[src/rtl/param_pwm_pkg.sv]
// Shared types and helpers for the PWM compare channel.
//   pwm_state_e : channel FSM state
//   cnt_width() : counter/duty width for a given modulus
//   pwm_cfg_t   : duty/mode payload carried through the shadow registers
package param_pwm_pkg;

  // Widest duty the payload can carry; a 32-bit modulus never needs more.
  localparam int unsigned DUTY_W_MAX = 32;

  typedef enum logic [1:0] {
    ST_IDLE = 2'd0,
    ST_RUN  = 2'd1,
    ST_DONE = 2'd2
  } pwm_state_e;

  typedef struct packed {
    logic [DUTY_W_MAX-1:0] duty;
    logic                  oneshot;
  } pwm_cfg_t;

  // Counter width for modulus mod; never narrower than one bit.
  function automatic int unsigned cnt_width(input int unsigned mod);
    return (mod > 1) ? int'($clog2(mod)) : 1;
  endfunction

endpackage

[src/rtl/param_wrap_detect.sv]
// Wrap detector for an upstream modulo counter.
// Ports:
//   clk, rst_ : clock, async active-low reset
//   cnt_in    : sampled counter value
//   wrap_c    : combinational, high when cnt_in dropped below last cycle's value
module param_wrap_detect #(
  parameter int unsigned W = 16
) (
  input  logic         clk,
  input  logic         rst_,
  input  logic [W-1:0] cnt_in,
  output logic         wrap_c
);

  logic [W-1:0] cnt_prev_q;
  logic [W-1:0] cnt_prev_d;

  always_comb begin : prev_next
    cnt_prev_d = cnt_in;
  end

  always_ff @(posedge clk or negedge rst_) begin : prev_reg
    if (!rst_) begin
      cnt_prev_q <= '0;
    end else begin
      cnt_prev_q <= cnt_prev_d;
    end
  end

  // A stalled (equal) counter is not a wrap.
  assign wrap_c = (cnt_in < cnt_prev_q);

endmodule

[src/rtl/param_pwm_compare.sv]
// PWM compare channel fed by an external modulo counter.
// Ports:
//   clk, rst_     : clock, async active-low reset
//   cnt_in        : upstream counter value (0..MOD-1)
//   en            : run enable (level)
//   cfg_valid/cfg_ready, cfg_duty, cfg_oneshot : shadow-config handshake
//   pwm_out       : registered PWM (cnt_in < active duty while running)
//   match_pulse   : strobe when cnt_in hits a nonzero active duty in RUN
//   period_pulse  : strobe on counter wrap in RUN
//   busy          : channel is (about to be) in RUN
module param_pwm_compare
  import param_pwm_pkg::*;
#(
  parameter  int unsigned MOD = 40000,
  localparam int unsigned W   = cnt_width(MOD)
) (
  input  logic         clk,
  input  logic         rst_,
  input  logic [W-1:0] cnt_in,
  input  logic         en,
  input  logic         cfg_valid,
  output logic         cfg_ready,
  input  logic [W-1:0] cfg_duty,
  input  logic         cfg_oneshot,
  output logic         pwm_out,
  output logic         match_pulse,
  output logic         period_pulse,
  output logic         busy
);

  logic wrap_c;

  pwm_state_e state_q, state_d;
  pwm_cfg_t   pend_q, pend_d;
  pwm_cfg_t   act_q, act_d;
  logic       pend_valid_q, pend_valid_d;
  logic       act_valid_q, act_valid_d;
  logic       pwm_q, pwm_d;
  logic       match_q, match_d;
  logic       period_q, period_d;
  logic       busy_q, busy_d;
  logic       ready_q, ready_d;

  logic                  xfer_c;
  logic                  load_c;
  logic                  run_now_c;
  logic                  run_next_c;
  logic [DUTY_W_MAX-1:0] cnt_ext_c;
  logic [DUTY_W_MAX-1:0] duty_eff_c;

  param_wrap_detect #(
    .W (W)
  ) u_wrap (
    .clk    (clk),
    .rst_   (rst_),
    .cnt_in (cnt_in),
    .wrap_c (wrap_c)
  );

  // Shadow slot: accept into pending when free, promote to active on wrap.
  // A transfer needs an empty slot and a load needs a full one, so both
  // can never happen in the same cycle.
  always_comb begin : shadow_next
    xfer_c       = cfg_valid && !pend_valid_q;
    load_c       = wrap_c && pend_valid_q;
    pend_d       = pend_q;
    pend_valid_d = pend_valid_q;
    act_d        = act_q;
    act_valid_d  = act_valid_q;
    if (load_c) begin
      act_d        = pend_q;
      act_valid_d  = 1'b1;
      pend_valid_d = 1'b0;
    end
    if (xfer_c) begin
      pend_d.duty    = DUTY_W_MAX'(cfg_duty);
      pend_d.oneshot = cfg_oneshot;
      pend_valid_d   = 1'b1;
    end
  end

  // FSM next state and registered-output next values.
  always_comb begin : fsm_next
    state_d = state_q;
    unique case (state_q)
      ST_IDLE: begin
        if (wrap_c && en && (act_valid_q || pend_valid_q)) begin
          state_d = ST_RUN;
        end
      end
      ST_RUN: begin
        // Oneshot decision uses the mode active before any wrap-time load.
        if (!en) begin
          state_d = ST_IDLE;
        end else if (wrap_c && act_q.oneshot) begin
          state_d = ST_DONE;
        end
      end
      ST_DONE: begin
        if (!en) begin
          state_d = ST_IDLE;
        end
      end
      default: state_d = ST_IDLE;
    endcase

    run_now_c  = (state_q == ST_RUN);
    run_next_c = (state_d == ST_RUN);
    cnt_ext_c  = DUTY_W_MAX'(cnt_in);
    duty_eff_c = act_d.duty;  // post-load duty when a load happens this cycle

    pwm_d    = run_next_c && (cnt_ext_c < duty_eff_c);
    match_d  = run_now_c && (cnt_ext_c == duty_eff_c) && (duty_eff_c != '0);
    period_d = run_now_c && wrap_c;
    busy_d   = run_next_c;
    ready_d  = !pend_valid_d;
  end

  always_ff @(posedge clk or negedge rst_) begin : regs
    if (!rst_) begin
      state_q      <= ST_IDLE;
      pend_q       <= '0;
      act_q        <= '0;
      pend_valid_q <= 1'b0;
      act_valid_q  <= 1'b0;
      pwm_q        <= 1'b0;
      match_q      <= 1'b0;
      period_q     <= 1'b0;
      busy_q       <= 1'b0;
      ready_q      <= 1'b1;
    end else begin
      state_q      <= state_d;
      pend_q       <= pend_d;
      act_q        <= act_d;
      pend_valid_q <= pend_valid_d;
      act_valid_q  <= act_valid_d;
      pwm_q        <= pwm_d;
      match_q      <= match_d;
      period_q     <= period_d;
      busy_q       <= busy_d;
      ready_q      <= ready_d;
    end
  end

  assign pwm_out      = pwm_q;
  assign match_pulse  = match_q;
  assign period_pulse = period_q;
  assign busy         = busy_q;
  assign cfg_ready    = ready_q;

endmodule

[config.mk]
export PLATFORM = asap7
export DESIGN_NAME = param_pwm_compare
export DESIGN_NICKNAME = d
export VERILOG_FILES = /design/src/rtl/param_pwm_pkg.sv /design/src/rtl/param_wrap_detect.sv /design/src/rtl/param_pwm_compare.sv
export SDC_FILE = /design/constraint.sdc
export NUM_CORES = 1
export LEC_CHECK = 0
export BUFFER_PORTS_ARGS = -buffer_cell BUFx2_ASAP7_75t_R
export CAP_MARGIN = 10
export CORE_MARGIN = 1
export CORE_UTILIZATION = 55
export CORNER = BC
export CTS_BUF_LIST = BUFx8_ASAP7_75t_R BUFx16f_ASAP7_75t_R
export DETAILED_ROUTE_END_ITERATION = 7
export GPL_ROUTABILITY_DRIVEN = 0
export GPL_TIMING_DRIVEN = 1
export PLACE_DENSITY = 0.73
export SKIP_CTS_REPAIR_TIMING = 1
export SLEW_MARGIN = 10
export SYNTH_ARGS = -nofsm -noshare
export SYNTH_HDL_FRONTEND = slang
export SYNTH_SLANG_ARGS = --single-unit
[constraint.sdc]
# times in ps, capacitances in fF
create_clock -name clk -period 730 [get_ports clk]
set_input_delay 36.5 -clock clk [delete_from_list [all_inputs] [get_ports clk]]
set_output_delay 36.5 -clock clk [all_outputs]
set_load 10 [all_outputs]
==> results of run 1 <==
final timing paths:
path,from,end,depth (start not counted)
worst max-delay path,u_wrap.cnt_prev_q[13],match_pulse,10
worst min-delay path,cnt_in[11],u_wrap.cnt_prev_q[11],1
worst max register to register,u_wrap.cnt_prev_q[13],match_pulse,10
worst min register to register,act_valid_q,act_valid_q,1
max in group asynchronous,rst_,cfg_ready,3
min in group asynchronous,rst_,act_q[28],2
flip-flops by register name (all words and copies together) (netlist names), 2 cells and up:
signal and count:
act_q 33, pend_q 17, u_wrap.cnt_prev_q 16, state_q 2
worst max-delay path, delay by kind of cell (launching register included):
family,cells,cell delay (ps)
AO/OA/AOI/OAI,2,82
AND/OR/NAND/NOR,7,235
flip-flops,1,49
XOR/XNOR,1,29
power groups by stage:
| stage | Combinational (mW) | Sequential (mW) | Clock, mW |
|---|---|---|---|
| final | 0.222 | 0.214 | 0.122 |
| after global routing | 0.231 | 0.216 | 0.128 |
| after CTS | 0.219 | 0.213 | 0.123 |
| after detailed placement | 0.219 | 0.216 | 0 |
| after global placement | 0.218 | 0.216 | 0 |
| after floorplan | 0.196 | 0.208 | 0 |
layout make-up:
type / instances / area (µm²) / share of cell area, %
Inverter: 21 / 0.9331 / 1.367
Sequential cell: 74 / 28.05 / 41.09
Timing Repair Buffer: 54 / 3.951 / 5.788
Tie cell: 74 / 3.237 / 4.742
Clock buffer: 10 / 1.750 / 2.563
Tap cell: 74 / 2.158 / 3.161
Clock inverter: 6 / 0.3937 / 0.5767
Multi-Input combinational cell: 268 / 27.79 / 40.71
per-layer routing:
| metal | up-vias | GRT usage (%) |
|---|---|---|
| M1 | 1491 | - |
| M5 | 0 | 2.792 |
| M3 | 244 | 17.91 |
| M7 | - | 0 |
| M6 | 0 | 0 |
| M4 | 24 | 3.154 |
| M2 | 2246 | 23.32 |
kinds of logic (layout without fill, tap and decap cells):
logic type	after synthesis	in the layout	synth area share, %
simple gates	154	154	25.11
compound gates	90	90	16.65
flops	74	74	48.45
buf+inv	35	91	3.475
xor+xnor	15	15	4.205
fa+ha+maj	9	9	2.040
other cells	1	74	0.07555
cell usage in the layout (no fill, tap or decap), types with 3 or more instances in the layout:
| cell | count |
|---|---|
| NOR2x1_ASAP7_75t_R | 37 |
| AO22x1_ASAP7_75t_R | 6 |
| AO21x1_ASAP7_75t_R | 37 |
| OR4x1_ASAP7_75t_R | 8 |
| BUFx2_ASAP7_75t_R | 53 |
| AOI21x1_ASAP7_75t_R | 8 |
| BUFx8_ASAP7_75t_R | 10 |
| AND2x2_ASAP7_75t_R | 17 |
| INVx1_ASAP7_75t_R | 21 |
| XNOR2x2_ASAP7_75t_R | 4 |
| DFFASRHQNx1_ASAP7_75t_R | 74 |
| AND3x1_ASAP7_75t_R | 23 |
| OA21x2_ASAP7_75t_R | 15 |
| AND5x1_ASAP7_75t_R | 4 |
| OR3x1_ASAP7_75t_R | 6 |
| AOI22x1_ASAP7_75t_R | 4 |
| NAND2x1_ASAP7_75t_R | 21 |
| MAJx2_ASAP7_75t_R | 9 |
| OR2x2_ASAP7_75t_R | 15 |
| INVx3_ASAP7_75t_R | 4 |
| OA211x2_ASAP7_75t_R | 9 |
| XOR2x2_ASAP7_75t_R | 9 |
| AND4x1_ASAP7_75t_R | 13 |
| TIEHIx1_ASAP7_75t_R | 74 |
| OAI21x1_ASAP7_75t_R | 7 |
| OR5x1_ASAP7_75t_R | 3 |
==> impl_metrics.py, run 1 <==
metrics = {
    "synth": {
        "synthCells": 378,
        "synthMostInstantiatedCell": "DFFASRHQNx1_ASAP7_75t_R",
        "synth_area_um2": 57.90,
        "synth.top_cells.by_area": "DFFASRHQNx1_ASAP7_75t_R 48%, AO21x1_ASAP7_75t_R 5.6%, NOR2x1_ASAP7_75t_R 5.6%",
        "synth_top_area_share_pct": 48.45,
        "post_synth.cell_area_avg_um2": 0.1532,
        "synth_seq_area_share_pct": 48.45,
        "yosysWarningCount": 1,
        "synth_async_sr_flop_share_pct": 100.0,
        "synthDistinctLibCells": 36,
        "synth.ff_latch_count": 74,
        "commonest_cells_post_synth": "74 x DFFASRHQNx1_ASAP7_75t_R, 37 x AO21x1_ASAP7_75t_R, 37 x NOR2x1_ASAP7_75t_R",
        "dominantRegCellSynth": "DFFASRHQNx1_ASAP7_75t_R",
        "netlist.top_cell.by_area": "DFFASRHQNx1_ASAP7_75t_R",
    },
    "power": {
        "p_seq_share_pct": 38.3,
        "power.total_mw": 0.5578,
        "max-vdd-ir-drop_mv": 2.625,
        "powerDensity_nw_per_um2": 8172,
        "power.static_leakage_nw": 33.32,
        "power.switching_fraction_pct": 37.24,
        "cell_internal_pwr_mw": 0.3501,
        "part_of_the_total_power_dissipated_in_combinational_logic_pct": 39.8,
        "switching_power_mw": 0.2077,
        "pwr-share-clk_pct": 21.9,
    },
    "run_status": {
        "outcome": "finished clean",
    },
    "sta": {
        "finalSetupTns_ps": 0,
        "finalMaxSlewViolations": 0,
        "timing.slew.headroom_pct": 48.99,
        "final-setup-viol-count": 0,
        "grt_setup_unrepaired": "no",
        "worst_setup_skew_after_layout_ps": 2.919,
        "timing.final.crit_share_pct": 56.18,
        "worst_setup_slack_final_ps": 319.9,
        "final_period_minus_worst_setup_slack_ps": 410.1,
        "finalHoldWorstSlack_ps": 2.431,
        "timing_worst_slew_pin_value_ps": 163.2,
        "finalHoldViolations": 0,
        "max_clock_freq_mhz": 2438,
    },
    "clock_network": {
        "tritoncts": "built",
        "tritoncts.num_buffers": 9,
        "clock_latency_ps": 41,
        "clk_buf_depth": 2,
        "cts.sink_count": 74,
        "cts_root_buf": "BUFx8_ASAP7_75t_R",
        "worst_setup_hold_path_clk_slew_ps": 13,
        "cts_htree_levels": 3,
    },
    "setup_path": {
        "reg2reg_setup_slack_ps": 320,
        "path_cells": "XOR2x2 -> AND4x1 -> AND4x1 -> AOI22x1 -> NAND2x2 -> AOI21x1 -> OR4x1 -> OR5x1 -> OR5x1 -> AND3x2",
        "worst-setup-path-type": "flop to flop",
        "crit_path_start_kind": "flop",
        "timing.critical_path.fanout_max": 28,
        "worst_path_required_time_ps": 766,
        "arrival_ps": 446,
        "crit_path_top_delay_cell": "NAND2x2_ASAP7_75t_R",
        "cp-end-kind": "flop",
        "cp_slowest_stage_delay_ps": 69,
    },
    "die": {
        "design.die.area_um2": 150.3,
        "std_cell_rows": 37,
        "die-width_um": 12.26,
        "core_footprint_um2": 102.0,
        "ios": 42,
        "start_util_pct": 56.79,
        "dieHeight_um": 12.26,
    },
    "layout": {
        "post_route_cells_drive_above_1_share_pct": 30.18,
        "fillers": 542,
        "layout.nets": 539,
        "insertedDiodeCount": 0,
        "stdcell_count": 581,
        "layout.core_utilization_pct": 66.95,
        "flow.area_growth_from_synthesis_pct": 17.91,
        "final_cell_area_um2": 68.26,
    },
    "flow_run": {
        "max_cap_viol_count": 0,
    },
    "grt": {
        "grt_pass1_wl_um": 1817,
        "grt_start_max_net_pins": 61,
        "groute.usage.overall_pct": 9.548,
        "globalRouteOverflowTotal": 0,
        "grt_pass1_vias": 3641,
    },
    "detailed_routing": {
        "detailedRoute.firstIterationViolations": 76,
        "route.detailed.vias_per_inst": 6.893,
        "route.vias.total": 4005,
        "topRoutingLayerUsed": "M5",
        "ant_nets": 0,
        "remaining_drc_errors": 0,
        "wl_m2_um": 446,
        "detail_route.wl_per_cell_um": 1.967,
        "detailroute.wirelength.m4_um": 116,
        "detailroute.wirelength.m3_um": 546,
        "drt_first_pass_iters": 4,
        "postRouteWirelength_um": 1143,
    },
    "place": {
        "post-place-cells": 553,
        "detailedPlacementHpwl_um": 824.5,
        "dp_worst_setup_slack_ps": 322.7,
        "placed_cell_area_um2": 65.25,
        "port-buffer-count": 41,
    },
    "min_path": {
        "timing.hold.worst.class": "primary input to flop",
    },
}
(Power assumes the default switching activity.)
==> run 2, diff against run 1 <==
--- a/config.mk
+++ b/config.mk
@@ -8,13 +8,13 @@
 export BUFFER_PORTS_ARGS = -buffer_cell BUFx2_ASAP7_75t_R
 export CAP_MARGIN = 10
 export CORE_MARGIN = 1
-export CORE_UTILIZATION = 55
+export CORE_UTILIZATION = 54
 export CORNER = BC
 export CTS_BUF_LIST = BUFx8_ASAP7_75t_R BUFx16f_ASAP7_75t_R
 export DETAILED_ROUTE_END_ITERATION = 7
 export GPL_ROUTABILITY_DRIVEN = 0
 export GPL_TIMING_DRIVEN = 1
-export PLACE_DENSITY = 0.73
+export PLACE_DENSITY = 0.75
 export SKIP_CTS_REPAIR_TIMING = 1
 export SLEW_MARGIN = 10
 export SYNTH_ARGS = -nofsm -noshare
==> constraint.sdc (replaced) <==
# times in ps, capacitances in fF
create_clock -name clk -period 350 [get_ports clk]
set_input_delay 17.5 -clock clk [delete_from_list [all_inputs] [get_ports clk]]
set_output_delay 17.5 -clock clk [all_outputs]
set_load 10 [all_outputs]
==> impl_metrics.py, run 2 (synthesis results as in run 1) <==
metrics = {
    "min_path": {
        "timing.hold.worst.class": "primary input to flop",
        "hold_end": "pend_q[13]",
        "hold-path-cell-count": 3,
        "worstHoldStart": "cfg_duty[12]",
    },
    "grt": {
        "global_route_m2_utilization_pct": 21.15,
        "grt_pass1_vias": 3684,
        "groute.usage.overall_pct": 9.392,
        "grt_most_used_layer": "M2",
        "grt.m3_usage_pct": 19.29,
        "m4_usage_pct": 2.831,
        "grt_pass1_wl_um": 1789,
        "globalRouteOverflowTotal": 0,
        "grt_start_max_net_pins": 55,
    },
    "power": {
        "max-vdd-ir-drop_mv": 5.407,
        "power.static_leakage_nw": 36.16,
        "powerDensity_nw_per_um2": 16440,
    },
    "die": {
        "start_util_pct": 54.71,
        "design.die.area_um2": 152.6,
        "die-width_um": 12.35,
        "std_cell_rows": 38,
        "dieHeight_um": 12.35,
        "ios": 42,
        "core_footprint_um2": 105.8,
    },
    "sta": {
        "grt_setup_unrepaired": "no",
        "finalHoldViolations": 0,
        "timing.final.crit_share_pct": 96.25,
        "finalSetupTns_ps": 0,
        "finalHoldWorstSlack_ps": 0.8163,
        "finalMaxSlewViolations": 0,
        "timing_worst_slew_pin_value_ps": 185.8,
        "worst_setup_skew_after_layout_ps": 2.285,
        "max_clock_freq_mhz": 2968,
        "timing.slew.headroom_pct": 41.93,
        "final_period_minus_worst_setup_slack_ps": 336.9,
        "final-setup-viol-count": 0,
    },
    "flow_run": {
        "max_cap_viol_count": 0,
    },
    "clock_network": {
        "tritoncts.num_buffers": 9,
        "cts_root_buf": "BUFx8_ASAP7_75t_R",
        "worst_setup_hold_path_clk_slew_ps": 13,
        "cts_htree_levels": 3,
        "clock_latency_ps": 41,
        "clk_buf_depth": 2,
        "cts.sink_count": 74,
        "tritoncts": "built",
    },
    "setup_path": {
        "path_cells": "XOR2x2 -> AND4x1 -> OA21x2 -> OR3x1 -> OA21x2 -> AO21x1 -> INVx2 -> OR4x1 -> OR5x1 -> OR5x1 -> AND3x2",
        "worst_path_dominant_cell_family": "simple AND/OR/NAND/NOR gates",
        "timing.critical_path.fanout_max": 13,
        "crit_path_top_delay_cell": "DFFASRHQNx1_ASAP7_75t_R",
        "crit_path_start_kind": "flop",
        "timing.critical_path.buf_inv": 1,
        "arrival_ps": 374,
        "worst_path_required_time_ps": 387,
        "reg2reg_setup_slack_ps": 13,
        "worst-setup-path-type": "flop to flop",
        "cp_slowest_stage_delay_ps": 47,
        "worstReg2RegEnd": "match_pulse",
        "r2r_cells": 11,
        "cp-end-kind": "flop",
        "reg2reg_from": "u_wrap.cnt_prev_q[13]",
    },
    "detailed_routing": {
        "wl_m2_um": 426,
        "remaining_drc_errors": 0,
        "detailroute.wirelength.m4_um": 107,
        "route.vias.total": 4248,
        "detail_route.wl_per_cell_um": 1.856,
        "postRouteWirelength_um": 1182,
        "ant_nets": 0,
        "drt_first_pass_iters": 3,
        "detailedRoute.firstIterationViolations": 125,
        "detailroute.wirelength.m3_um": 615,
        "route.detailed.vias_per_inst": 6.669,
    },
    "layout": {
        "fillers": 544,
        "post_route_cells_drive_above_1_share_pct": 37.08,
        "layout.nets": 593,
        "insertedDiodeCount": 0,
        "largest_register": "act_q",
        "flow.area_growth_from_synthesis_pct": 25.13,
        "multi_input_comb_area_um2": 27.79,
        "layout_commonest_cell": "BUFx2_ASAP7_75t_R",
        "largestRegisters": "act_q (33), pend_q (17), u_wrap.cnt_prev_q (16)",
        "final-seq-area_um2": 28.05,
        "stdcell_count": 637,
        "layout_common_cells": "100 x BUFx2_ASAP7_75t_R, 74 x DFFASRHQNx1_ASAP7_75t_R, 74 x TIEHIx1_ASAP7_75t_R",
        "largest_reg_flops": 33,
    },
    "place": {
        "post-place-cells": 562,
        "port-buffer-count": 41,
        "detailedPlacementHpwl_um": 850.8,
    },
    "run_status": {
        "outcome": "finished clean",
    },
}
-- run 2: changes by cell type in the layout (fill, tap and decap cells not counted), sizes merged --
cell / delta
BUF: +54
-- run 2: routing by layer --
| layer | share of wire, % | up-vias |
|---|---|---|
| M2 | 36 | 2333 |
| M7 | 0 | - |
| M6 | 0 | 0 |
| M4 | 9.1 | 32 |
| M1 | - | 1600 |
| M3 | 52 | 283 |
| M5 | 2.8 | 0 |
-- run 2: power breakdown --
group | switching, mW | internal [mW]
Combinational | 0.250 | 0.235
Sequential | 0.0714 | 0.372
Clock | 0.125 | 0.138
-- run 2: worst max-delay path by stage --
stage / from / endpoint / slack [ps] / cells after the start
finish: u_wrap.cnt_prev_q[13] / match_pulse / 13 / 11
global route: u_wrap.cnt_prev_q[13] / match_pulse / 8 / 11
CTS: u_wrap.cnt_prev_q[13] / match_pulse / 17 / 11
detailed placement: u_wrap.cnt_prev_q[13] / match_pulse / 20 / 11
global placement: u_wrap.cnt_prev_q[13] / match_pulse / 25 / 11
floorplan: u_wrap.cnt_prev_q[13] / pwm_out / 33 / 11
-- run 2: area by class of cell --
type | instances | area share, %
Sequential cell | 74 | 38.72
Multi-Input combinational cell | 268 | 38.36
Timing Repair Buffer | 108 | 11.03
Tie cell | 74 | 4.468
Tap cell | 76 | 3.059
Clock buffer | 10 | 2.415
Inverter | 21 | 1.288
Clock inverter | 6 | 0.6641
-- run 2: stage by stage --
step / utilization [%] / cell area, µm² / setup slack, ps / power (mW)
finish: 68.46 / 72.45 / 13.12 / 1.191
global route: 68.46 / 72.45 / 8.363 / 1.225
detailed placement: 62.29 / 65.92 / 19.66 / 0.9142
floorplan: - / 61.09 / 32.98 / 0.8440
global placement: 62.29 / 65.92 / 25.10 / 0.9095
CTS: 64.40 / 68.15 / 17.12 / 1.174
-- run 2: tightest hold or removal path, stage by stage --
cell,delay (ps)
BUFx2_ASAP7_75t_R,10
BUFx2_ASAP7_75t_R,12
AO21x1_ASAP7_75t_R,14
==> run 3, diff against run 2 <==
--- a/config.mk
+++ b/config.mk
@@ -15,6 +15,7 @@
 export GPL_ROUTABILITY_DRIVEN = 0
 export GPL_TIMING_DRIVEN = 1
 export PLACE_DENSITY = 0.75
+export REMOVE_ABC_BUFFERS = 1
 export SKIP_CTS_REPAIR_TIMING = 1
 export SLEW_MARGIN = 10
 export SYNTH_ARGS = -nofsm -noshare
==> impl_metrics.py, run 3 (synthesis results as in run 1) <==
metrics = {
    "grt": {
        "globalRouteOverflowTotal": 0,
        "grt_pass1_wl_um": 1832,
        "groute.usage.overall_pct": 9.537,
        "grt_start_max_net_pins": 50,
        "grt_pass1_vias": 3728,
    },
    "sta": {
        "worst_setup_skew_after_layout_ps": 2.692,
        "finalHoldWorstSlack_ps": -0.3469,
        "finalMaxSlewViolations": 0,
        "finalHoldViolations": 1,
        "max_clock_freq_mhz": 3011,
        "final-setup-viol-count": 0,
        "worst_setup_slack_final_ps": 17.85,
        "final_period_minus_worst_setup_slack_ps": 332.1,
        "timing.final.crit_share_pct": 94.90,
        "grt_setup_unrepaired": "no",
        "timing_worst_slew_pin_value_ps": 171.5,
        "timing.slew.headroom_pct": 46.42,
    },
    "clock_network": {
        "tritoncts.num_buffers": 9,
        "cts.sink_count": 74,
        "clk_buf_depth": 2,
        "clock_latency_ps": 41,
        "tritoncts": "built",
        "cts_root_buf": "BUFx8_ASAP7_75t_R",
        "worst_setup_hold_path_clk_slew_ps": 12,
        "cts_htree_levels": 3,
    },
    "power": {
        "power.total_mw": 1.198,
        "power.static_leakage_nw": 36.00,
        "max-vdd-ir-drop_mv": 5.975,
        "powerDensity_nw_per_um2": 16620,
    },
    "setup_path": {
        "crit_path_top_delay_cell": "DFFASRHQNx1_ASAP7_75t_R",
        "timing.critical_path.buf_inv": 1,
        "timing.critical_path.fanout_max": 15,
        "worst-setup-path-type": "flop to flop",
        "worst_path_dominant_cell_family": "simple AND/OR/NAND/NOR gates",
        "crit_path_start_kind": "flop",
        "cp_slowest_stage_delay_ps": 47,
        "cp-end-kind": "flop",
        "timing.critical_path.mode_cell": "AND5x1_ASAP7_75t_R",
        "arrival_ps": 368,
        "worst_path_required_time_ps": 386,
        "path_cells": "XOR2x2 -> AND4x1 -> OA21x2 -> NOR3x2 -> BUFx3 -> AOI22x1 -> OR2x2 -> AND5x1 -> AND5x1 -> OAI21x1 -> AO32x1",
    },
    "detailed_routing": {
        "route.vias.total": 4305,
        "detailedRoute.firstIterationViolations": 102,
        "detail_route.wl_per_cell_um": 1.914,
        "remaining_drc_errors": 0,
        "drt_first_pass_iters": 3,
        "ant_nets": 0,
        "route.detailed.vias_per_inst": 6.823,
        "postRouteWirelength_um": 1208,
    },
    "place": {
        "port-buffer-count": 41,
        "dp_worst_setup_slack_ps": 23.93,
        "detailedPlacementHpwl_um": 881.6,
        "post-place-cells": 564,
    },
    "die": {
        "start_util_pct": 54.71,
        "std_cell_rows": 38,
        "ios": 42,
        "design.die.area_um2": 152.6,
        "dieHeight_um": 12.35,
        "die-width_um": 12.35,
        "core_footprint_um2": 105.8,
    },
    "layout": {
        "layout_common_cells": "92 x BUFx2_ASAP7_75t_R, 74 x DFFASRHQNx1_ASAP7_75t_R, 74 x TIEHIx1_ASAP7_75t_R",
        "largest_register": "act_q",
        "flow.area_growth_from_synthesis_pct": 24.50,
        "stdcell_count": 631,
        "insertedDiodeCount": 0,
        "layout_commonest_cell": "BUFx2_ASAP7_75t_R",
        "post_route_cells_drive_above_1_share_pct": 36.22,
        "largestRegisters": "act_q (33), pend_q (17), u_wrap.cnt_prev_q (16)",
        "largest_reg_flops": 33,
        "layout.nets": 587,
        "layout.core_utilization_pct": 68.12,
    },
    "flow_run": {
        "max_cap_viol_count": 0,
    },
    "min_path": {
        "timing.hold.worst.class": "primary input to flop",
    },
    "run_status": {
        "outcome": "finished with violations",
        "failed_checks": "hold timing",
    },
}
run 3: worst register-to-register path: cells and delay by family (launching register included):
| family | cells | stage delay [ps] |
|---|---|---|
| buffers and inverters | 1 | 32 |
| DFF | 1 | 47 |
| and+or+nand+nor | 5 | 146 |
| xor gates and xnor gates | 1 | 29 |
| AOI/OAI and AO/OA | 4 | 75 |
run 3: final cells by class:
class	count	area, µm²
Clock inverter	5	0.3499
Sequential cell	74	28.05
Fill cell	579	33.74
Tap cell	76	2.216
Inverter	21	0.9331
Clock buffer	11	1.925
Multi-Input combinational cell	268	27.79
Timing Repair Buffer	102	7.582
Tie cell	74	3.237
run 3: power by group:
| part | switching (mW) | internal [mW] | total (mW) |
|---|---|---|---|
| sequential | 0.0761 | 0.372 | 0.448 |
| combinational | 0.248 | 0.237 | 0.484 |
| clock | 0.118 | 0.148 | 0.266 |
| total | 0.441 | 0.757 | 1.20 |
run 3: worst paths after layout:
kind | from | endpoint | slack, ps | depth (start not counted)
setup reg to reg | u_wrap.cnt_prev_q[13] | pwm_out | 18 | 11
max in group asynchronous | rst_ | u_wrap.cnt_prev_q[1] | 265 | 2
min in group asynchronous | rst_ | pend_q[8] | 4 | 1
hold reg to reg | act_valid_q | act_valid_q | 40 | 1
hold / removal | cfg_duty[5] | pend_q[6] | -0.3 | 3
setup / recovery | u_wrap.cnt_prev_q[13] | pwm_out | 18 | 11
run 3: stage by stage:
step           TNS (ps)  instance area, µm²
2_1_floorplan    -16.98               60.01
3_3_place_gp          0               66.09
3_5_place_dp          0               66.09
4_1_cts               0               68.37
5_1_grt               0               72.08
6_report              0               72.08
run 3: per-layer routing:
| layer | GRT usage, % | part of all wire, % | routed length (µm) | up-vias |
|---|---|---|---|---|
| M1 | - | - | - | 1587 |
| M2 | 22.64 | 38 | 459 | 2433 |
| M3 | 19.29 | 51 | 612 | 254 |
| M4 | 2.619 | 9.1 | 110 | 31 |
| M5 | 2.217 | 2.1 | 25 | 0 |
| M6 | 0 | 0 | 0 | 0 |
| M7 | 0 | 0 | 0 | - |
